$ cat config.mk
export PLATFORM = ihp-sg13g2
export DESIGN_NAME = fetch_pc_sequencer
export DESIGN_NICKNAME = d
export VERILOG_FILES = /design/src/rtl/fetch_pc_sequencer.sv
export SDC_FILE = /design/constraint.sdc
export NUM_CORES = 1
export LEC_CHECK = 0
export BUFFER_PORTS_ARGS = -buffer_cell sg13g2_buf_2
export CAP_MARGIN = 10
export CORE_MARGIN = 22
export CORE_UTILIZATION = 35
export CTS_BUF_LIST = sg13g2_buf_8
export DETAILED_ROUTE_END_ITERATION = 8
export SYNTH_ARGS = -nofsm -noshare
export SYNTH_HDL_FRONTEND = slang
export SYNTH_SLANG_ARGS = --single-unit
$ cat constraint.sdc
create_clock -name CLK -period 1.3 [get_ports CLK]
set_input_delay 0.13 -clock CLK [delete_from_list [all_inputs] [get_ports CLK]]
set_output_delay 0.13 -clock CLK [all_outputs]
set_load 0.005 [all_outputs]
$ cat src/rtl/fetch_pc_sequencer.sv
// Fetch PC owner: selects the next fetch PC from corrections, interrupts,
// ID jumps, stalls and predictions, and carries PC/valid through IF->ID->EXE.
module fetch_pc_sequencer #(
    parameter int unsigned     PC_W         = 10,
    parameter logic [PC_W-1:0] RESET_VECTOR = '0,
    parameter logic [PC_W-1:0] ISR_VECTOR   = PC_W'(10'h3C0)
) (
    input  logic            CLK,
    input  logic            nrst,
    input  logic            en,
    input  logic            stall,
    input  logic            if_prediction,
    input  logic [PC_W-1:0] if_PBT,
    input  logic [1:0]      exe_correction,
    input  logic [PC_W-1:0] exe_CNI,
    input  logic [PC_W-1:0] exe_PBT,
    input  logic            branch_flush,
    input  logic            id_is_jump,
    input  logic            id_jump_in_bht,
    input  logic [PC_W-1:0] id_branchtarget,
    input  logic            isr_req,
    input  logic            exe_is_mret,
    output logic [PC_W-1:0] if_PC,
    output logic [PC_W-1:0] id_PC,
    output logic [PC_W-1:0] exe_PC,
    output logic            id_valid,
    output logic            exe_valid,
    output logic            ISR_running,
    output logic            isr_ack
);

    typedef enum logic {
        NORMAL = 1'b0,
        ISR    = 1'b1
    } state_t;

    state_t          state_q;
    state_t          state_d;
    logic [PC_W-1:0] saved_pc;

    logic            correction;
    logic            jump_redirect;
    logic            jump_sel;
    logic            isr_take;
    logic            isr_ret;
    logic            flush;
    logic [PC_W-1:0] next_pc;

    assign correction    = exe_correction[1];
    assign jump_redirect = id_valid && id_is_jump && !id_jump_in_bht;

    // Mode register
    always_ff @(posedge CLK or negedge nrst) begin
        if (!nrst) begin
            state_q <= NORMAL;
        end else if (en) begin
            state_q <= state_d;
        end
    end

    // Mode transitions: enter on an accepted request, leave on a return
    always_comb begin
        state_d = state_q;
        if (isr_take) begin
            state_d = ISR;
        end else if (isr_ret) begin
            state_d = NORMAL;
        end
    end

    // Interrupt entry/return decode; a correction defers a pending return
    always_comb begin
        isr_take = 1'b0;
        isr_ret  = 1'b0;
        case (state_q)
            NORMAL: isr_take = isr_req && en && !correction && !jump_redirect && !branch_flush;
            ISR:    isr_ret  = exe_valid && exe_is_mret && !correction;
            default: begin
                isr_take = 1'b0;
                isr_ret  = 1'b0;
            end
        endcase
    end

    // Next-PC priority select and pipeline squash decode
    always_comb begin
        jump_sel = 1'b0;
        if (exe_correction == 2'b11) begin
            next_pc = exe_PBT;
        end else if (exe_correction == 2'b10) begin
            next_pc = exe_CNI;
        end else if (isr_ret) begin
            next_pc = saved_pc;
        end else if (isr_take) begin
            next_pc = ISR_VECTOR;
        end else if (jump_redirect) begin
            next_pc  = id_branchtarget;
            jump_sel = 1'b1;
        end else if (stall) begin
            next_pc = if_PC;
        end else if (if_prediction) begin
            next_pc = if_PBT;
        end else begin
            next_pc = if_PC + PC_W'(1);
        end
        flush = branch_flush || correction || isr_take || isr_ret || jump_sel;
    end

    // PC and IF/ID/EXE pipeline registers; an ID jump advances past a stall
    always_ff @(posedge CLK or negedge nrst) begin
        if (!nrst) begin
            if_PC     <= RESET_VECTOR;
            id_PC     <= '0;
            exe_PC    <= '0;
            id_valid  <= 1'b0;
            exe_valid <= 1'b0;
        end else if (en) begin
            if_PC <= next_pc;
            if (!stall || jump_sel) begin
                id_PC  <= if_PC;
                exe_PC <= id_PC;
            end
            if (flush) begin
                id_valid <= 1'b0;
            end else if (!stall) begin
                id_valid <= 1'b1;
            end
            if (jump_sel) begin
                exe_valid <= id_valid;
            end else if (flush || stall) begin
                exe_valid <= 1'b0;
            end else begin
                exe_valid <= id_valid;
            end
        end
    end

    // Interrupt status, entry pulse and return address
    always_ff @(posedge CLK or negedge nrst) begin
        if (!nrst) begin
            ISR_running <= 1'b0;
            isr_ack     <= 1'b0;
            saved_pc    <= '0;
        end else if (en) begin
            ISR_running <= (state_d == ISR);
            isr_ack     <= isr_take;
            if (isr_take) begin
                saved_pc <= id_valid ? id_PC : if_PC;
            end
        end else begin
            isr_ack <= 1'b0;
        end
    end

endmodule

==> metrics.md, run 1 <==
| Metric | Value |
|---|---|
| Pwr Density | 701 nW/um2 |
| Total Routing Usage GR | 6.47% |
| Clk Latency, worst-skew pair | 0.17 ns |
| CTS tree | built |
| # DRC | 0 |
| Status | finished clean |
| Crit share post-route | 93.9% |
| Crit-path max FO | 8 |
| Vias in the first global route | 2,691 |
| Max-slew violation count | 0 |
| First DRT Iteration DRCs | 139 |
| Final setup fails | 0 |
| Max-fanout violation count | 0 |
| Area Overhead vs Synth | 23.9% |
| Post-Syn Instances | 304 |
| Commonest non-fill, non-tap cell in the layout | buf_2 |
| DR WL/cell | 29.6 um |
| Max-Cap Viols | 0 |
| WHS | 0.184 ns |
| Hold WC Path Type | in -> async |
| Dpl ws | 0.0572 ns |
| Max VDD drop | 19.4 mV |
| Max clock buf depth | 2 |
| Total Routed Length | 12,400 um |
| Endpoint class of the critical path | flop |
| Final Power | 4.14 mW |
| Num ports | 86 |
| Total nets after synthesis | 356 |
| Die X | 161 um |
| Fin crit period | 1.22 ns |
| Num tapcells | 0 |
| Fin nets | 471 |
| First-pass GRT wire length | 18,600 um |
| Core Rows | 30 |
| Detailed placement HPWL | 10,300 um |
| DR pass1 iterations | 4 |
| Area of the core | 13,200 um2 |
| Worst path max stage delay | 0.21 ns |
| Clock group share of total power | 21.1% |
| Starting Density | 36.1% |
| Buffers on Ports | 85 |
| CP startpoint kind | flop |
| Worst Path Buf+Inv | 3 |
| Clock-pin slew of the registers on the worst-case setup and hold paths | 0.03 ns |
| Gate power share | 19.6% |
| Cell leakage power | 486 nW |
| H-Tree Depth | 3 |
| Non-Filler Instances | 421 |
| Number of fill cells | 829 |
| Syn Area/Cell | 15.7 um2 |
| Most frequent cells in the layout | buf_2, dfrbpq_1, o21ai_1 |
| Initial antenna violation count | 0 |
| Placer Congestion | 0.573 |
| Register area share after synthesis | 45.2% |
| Die H | 161 um |
| Post-DR vias/cell | 6.15 |
| Placed Instances | 406 |
| RSZ-0062 raised after global routing | no |
| Largest net degree at the start of global routing | 9 |
| Num CTS Buffers | 9 |
| Switching Share | 22.5% |
| Slew Limit Headroom | 88.9% |
| Sw power | 0.930 mW |
| Setup TNS | 0 ns |
| FF+latch count, synth | 44 |
| Sequential fraction of design power | 59.3% |
| Clock Sinks | 44 |
| Final Hold Vio Count | 0 |
| Req. time, crit path | 1.36 ns |
| YS warnings | 1 |
| Crit-path slowest cell | dfrbpq_1 |
| Share of layout cells above drive strength 1 | 26.1% |
| Post-Route Skew | 0.00302 ns |
| Cell family with most CP delay | buffers and inverters |
| Gr ovfl total | 0 |
| Achievable clock frequency | 0.819 GHz |
| Post-synthesis cell type count | 30 |
| Vias | 2,591 |
| Ant diodes | 0 |
| Measured slew at the worst slew-check pin | 0.278 ns |
| Power Internal | 3.21 mW |
| Post-Syn Area | 4770 um2 |
| Crit-path cells | nand3b_1, buf_1, nor3_2, o21ai_1, buf_8, buf_2, mux2_1 |
| Final ANT Viol Nets | 0 |
| Total die area | 25,800 um2 |
| Crit path DAT | 1.28 ns |
| Post-layout worst setup margin | 0.0789 ns |
| Root buf cell | buf_8 |
| CP Class | reg -> reg |
-- layer usage --
metal | GRT usage, % | part of all wire, % | up-vias | wire length [um]
Metal5 | 0 | 0 | - | 0
Metal1 | - | - | 1345 | -
Metal2 | 14.9 | 50 | 1185 | 6170
Metal3 | 11.3 | 49 | 61 | 6050
Metal4 | 0 | 1.8 | 0 | 226
-- logic make-up (layout without fill, tap and decap cells) --
family	Yosys count	after routing	share of synthesized area, %
buf+inv	37	154	6.12
flops	44	44	45.2
xor+xnor	5	5	1.52
compound gates	88	88	18.2
simple gates	108	108	20.6
mux	22	22	8.37
-- layout make-up --
type	instances	area, um2	share of cell area [%]
multi-input cells	223	2330	39.5
flip-flops and latches	44	2160	36.5
repair buffers	128	1120	18.9
clock buffers	9	212	3.59
inverters	13	70.8	1.20
clock inverters	4	21.8	0.368
-- registers in the layout, indices dropped and copies added (netlist names) --
register	count
isr_ack	1
exe_valid	1
id_valid	1
saved_pc	10
exe_PC	10
ISR_running	1
id_PC	10
if_PC	10
-- final timing paths --
path	startpoint	end	slack, ns	cells past startpoint
worst max-delay path	id_valid$_DFFE_PN0P_	id_PC[0]$_DFFE_PN0P_	0.08	7
worst min-delay path	nrst	saved_pc[6]$_DFFE_PN0P_	0.18	1
worst max register to register	id_valid$_DFFE_PN0P_	id_PC[0]$_DFFE_PN0P_	0.08	7
worst min register to register	saved_pc[2]$_DFFE_PN0P_	saved_pc[2]$_DFFE_PN0P_	0.30	2
max in group asynchronous	nrst	saved_pc[1]$_DFFE_PN0P_	0.74	3
min in group CLK	branch_flush	id_valid$_DFFE_PN0P_	0.19	4
-- repair_timing --
action                                  CTS  global route
setup buffers                             0             2
gates resized for setup                   0             5
hold buffers                              0             0
endpoints found under the hold margin     0             0
endpoints found under the setup margin    0             4
-- synth_stat cells (all sizes together) --
master | count | area [um2]
a21o | 7 | 90.7
a21oi | 34 | 314
a221oi | 5 | 72.6
a22oi | 5 | 54.2
and2 | 7 | 63.5
and3 | 6 | 76.2
and4 | 1 | 14.5
buf | 24 | 221
dfrbpq | 44 | 2160
inv | 13 | 70.8
mux2 | 22 | 399
nand2 | 24 | 174
nand2b | 8 | 72.6
nand3 | 17 | 154
nand3b | 2 | 25.4
nand4 | 8 | 87.1
nor2 | 10 | 76.2
nor2b | 14 | 127
nor3 | 6 | 54.4
nor4 | 3 | 32.7
o21ai | 37 | 336
or3 | 2 | 25.4
xnor2 | 2 | 29.0
xor2 | 3 | 43.5
-- worst register-to-register path: stages (launching register included) --
cell and delay, ns:
dfrbpq_1 0.21, nand3b_1 0.18, buf_1 0.12, nor3_2 0.10
o21ai_1 0.10, buf_8 0.11, buf_2 0.13, mux2_1 0.15
-- power by group through the flow --
stage | combinational [mW] | sequential, mW | clock, mW
floorplan | 0.425 | 2.42 | 0
global placement | 0.806 | 2.47 | 0
detailed placement | 0.821 | 2.47 | 0
CTS | 0.821 | 2.46 | 0.882
global route | 0.900 | 2.49 | 0.922
finish | 0.813 | 2.46 | 0.872
-- stage by stage --
stage	utilization, %	instance area, um2
after detailed placement	42.7	5650
after floorplan	-	4770
after global placement	42.7	5650
after global routing	44.7	5910
final	44.7	5910
after CTS	44.5	5880
No activity file was read; power rests on OpenSTA's default activity.
==> run 2: changes to the inputs <==
Settings changed: MAX_ROUTING_LAYER set to Metal4.
==> run 2 against run 1 <==
  * Setup slack worse by 0.0046 ns
  * Wire length hardly changed
  * Fmax shrank 0.37%
  * Power shrank 0.17%
  * Cell count increased by 0.48%
  * Hold slack better by 0.00090 ns
  * Clock-buffer cell count stayed put
  * Critical path type unchanged
==> metrics.md, run 2 (same netlist as run 1, synthesis figures left out) <==
| Metric | Value |
|---|---|
| Max clock buf depth | 2 (unchanged) |
| RSZ-0062 raised after global routing | no (unchanged) |
| Number of fill cells | 828 (was 829) |
| Post-DR vias/cell | 6.23 (was 6.15) |
| Buffers on Ports | 85 (unchanged) |
| Clock Sinks | 44 (unchanged) |
| Sequential fraction of design power | 59.3% (about the same) |
| Fin crit period | 1.23 ns (was 1.22 ns) |
| Req. time, crit path | 1.36 ns (about the same) |
| Endpoint class of the critical path | flop (unchanged) |
| Crit-path max FO | 8 (unchanged) |
| # DRC | 0 (unchanged) |
| Initial antenna violation count | 0 (unchanged) |
| Hold Buf Count CTS | 0 (unchanged) |
| Crit-path cells | nand3b_1, buf_1, nor3_2, o21ai_1, buf_8, buf_2, mux2_1 (unchanged) |
| Largest net degree at the start of global routing | 9 (unchanged) |
| CTS tree | built (unchanged) |
| R2R depth | 7 (unchanged) |
| DR pass1 iterations | 4 (unchanged) |
| Vias | 2,634 (was 2,591) |
| Total die area | 25,800 um2 (unchanged) |
| Register area | 2160 um2 (unchanged) |
| First DRT Iteration DRCs | 169 (was 139) |
| Status | finished clean (unchanged) |
| R2r startpoint | id_valid$_DFFE_PN0P_ (unchanged) |
| Vias in the first global route | 2,722 (was 2,691) |
| Commonest non-fill, non-tap cell in the layout | buf_2 (unchanged) |
| Core Rows | 30 (unchanged) |
| Clk Latency, worst-skew pair | 0.17 ns (about the same) |
| Design area | 5930 um2 (was 5910 um2) |
| Final setup fails | 0 (unchanged) |
| Gr ovfl total | 0 (unchanged) |
| Area Overhead vs Synth | 24.2% (was 23.9%) |
| Clock-pin slew of the registers on the worst-case setup and hold paths | 0.03 ns (about the same) |
| Total Routing Usage GR | 9.01% (was 6.47%) |
| Placer Congestion | 0.716 (was 0.573) |
| Max-fanout violation count | 0 (unchanged) |
| CP startpoint kind | flop (unchanged) |
| H-Tree Depth | 3 (unchanged) |
| Num CTS Buffers | 9 (unchanged) |
| Non-Filler Instances | 423 (was 421) |
| DR WL/cell | 29.4 um (was 29.6 um) |
| Die H | 161 um (unchanged) |
| Share of layout cells above drive strength 1 | 26.0% (was 26.1%) |
| Cell leakage power | 485 nW (was 486 nW) |
| Fin nets | 473 (was 471) |
| CP Class | reg -> reg (unchanged) |
| Most frequent cells in the layout | buf_2, dfrbpq_1, o21ai_1 (unchanged) |
| Root buf cell | buf_8 (unchanged) |
| Max-slew violation count | 0 (unchanged) |
| Max-Cap Viols | 0 (unchanged) |
| Gate power share | 19.7% (was 19.6%) |
| Num tapcells | 0 (unchanged) |
| Measured slew at the worst slew-check pin | 0.277 ns (was 0.278 ns) |
| Post-Route Skew | 0.00302 ns (about the same) |
| Crit path DAT | 1.28 ns (about the same) |
| Clock group share of total power | 21.0% (was 21.1%) |
| Final Power | 4.13 mW (was 4.14 mW) |
| Crit share post-route | 94.3% (was 93.9%) |
| Achievable clock frequency | 0.816 GHz (was 0.819 GHz) |
| Critical Path Source | id_valid$_DFFE_PN0P_ (unchanged) |
| Crit path capture | id_PC[0]$_DFFE_PN0P_ (unchanged) |
| Reg2reg setup slack | 0.07 ns (was 0.08 ns) |
| Placed Instances | 406 (unchanged) |
| Num ports | 86 (unchanged) |
| Switching Share | 22.3% (was 22.5%) |
| Worst path max stage delay | 0.21 ns (about the same) |
| Area of the core | 13,200 um2 (unchanged) |
| Pwr Density | 698 nW/um2 (was 701 nW/um2) |
| Hold WC Path Type | in -> async (unchanged) |
| Ant diodes | 0 (unchanged) |
| Crit-path slowest cell | dfrbpq_1 (unchanged) |
| Power Internal | 3.21 mW (about the same) |
| Die X | 161 um (unchanged) |
| Detailed placement HPWL | 10,300 um (unchanged) |
| Final ANT Viol Nets | 0 (unchanged) |
| Max VDD drop | 19.4 mV (about the same) |
| Sw power | 0.922 mW (was 0.930 mW) |
| Slew Limit Headroom | 89.0% (was 88.9%) |
| Dpl ws | 0.0572 ns (unchanged) |
| Total Routed Length | 12,400 um (about the same) |
| Area taken by multi-input logic gates | 2330 um2 (unchanged) |
| First-pass GRT wire length | 18,700 um (was 18,600 um) |
| Final Hold Vio Count | 0 (unchanged) |
| Setup TNS | 0 ns (unchanged) |
| Post-layout worst setup margin | 0.0743 ns (was 0.0789 ns) |
| Starting Density | 36.1% (unchanged) |
| DP Area | 5650 um2 (unchanged) |
| Reg2Reg Capture Point | id_PC[0]$_DFFE_PN0P_ (unchanged) |
[run 2: cell count changes in the layout (fill, tap and decap cells not counted), sizes merged]
cell,delta
buf,+2
[run 2: per-layer routing]
layer	wire length [um]	up-vias	GRT usage (%)
Metal1	-	1349	-
Metal3	6100	81	11.3
Metal5	0	-	-
Metal4	367	0	0
Metal2	5970	1204	15.0
[run 2: timing repair]
action                                  in CTS  in global routing
endpoints found under the setup margin       0                  4
resized for setup                            0                  4
setup buffers                                0                  5
[run 2: layout make-up]
cell class | count | area share (%)
Multi-Input combinational cell | 223 | 39.4
Sequential cell | 44 | 36.4
Timing Repair Buffer | 130 | 19.1
Clock buffer | 9 | 3.58
Inverter | 13 | 1.19
Clock inverter | 4 | 0.367
[run 2: worst min path at each step]
stage,from,slack (ns),end,cells after the start
after floorplan,nrst,0.23,ISR_running$_DFFE_PN0P_,0
after global placement,saved_pc[7]$_DFFE_PN0P_,0.28,saved_pc[7]$_DFFE_PN0P_,2
after detailed placement,saved_pc[2]$_DFFE_PN0P_,0.29,saved_pc[2]$_DFFE_PN0P_,2
after CTS,nrst,0.18,saved_pc[6]$_DFFE_PN0P_,1
after global routing,nrst,0.19,exe_PC[9]$_DFFE_PN0P_,1
final,nrst,0.19,saved_pc[6]$_DFFE_PN0P_,1
[run 2: metrics by stage]
stage | hold WS (ns) | util, %
finish | 0.185 | 44.8
global route | 0.190 | 44.8
CTS | 0.178 | 44.5
detailed placement | 0.288 | 42.7
global placement | 0.281 | 42.7
floorplan | 0.227 | -
[run 2: critical path: cells and delay by family (launching register included)]
kind,cells,cell delay (ns)
buffers and inverters,3,0.35
AND/OR/NAND/NOR,2,0.29
flip-flops,1,0.21
multiplexers,1,0.15
AO/OA/AOI/OAI,1,0.10
[run 2: power by group through the flow]
stage,Combinational [mW],Clock [mW],Sequential [mW]
global route,0.900,0.923,2.49
global placement,0.806,0,2.47
floorplan,0.425,0,2.42
finish,0.813,0.869,2.45
CTS,0.821,0.882,2.46
detailed placement,0.821,0,2.47
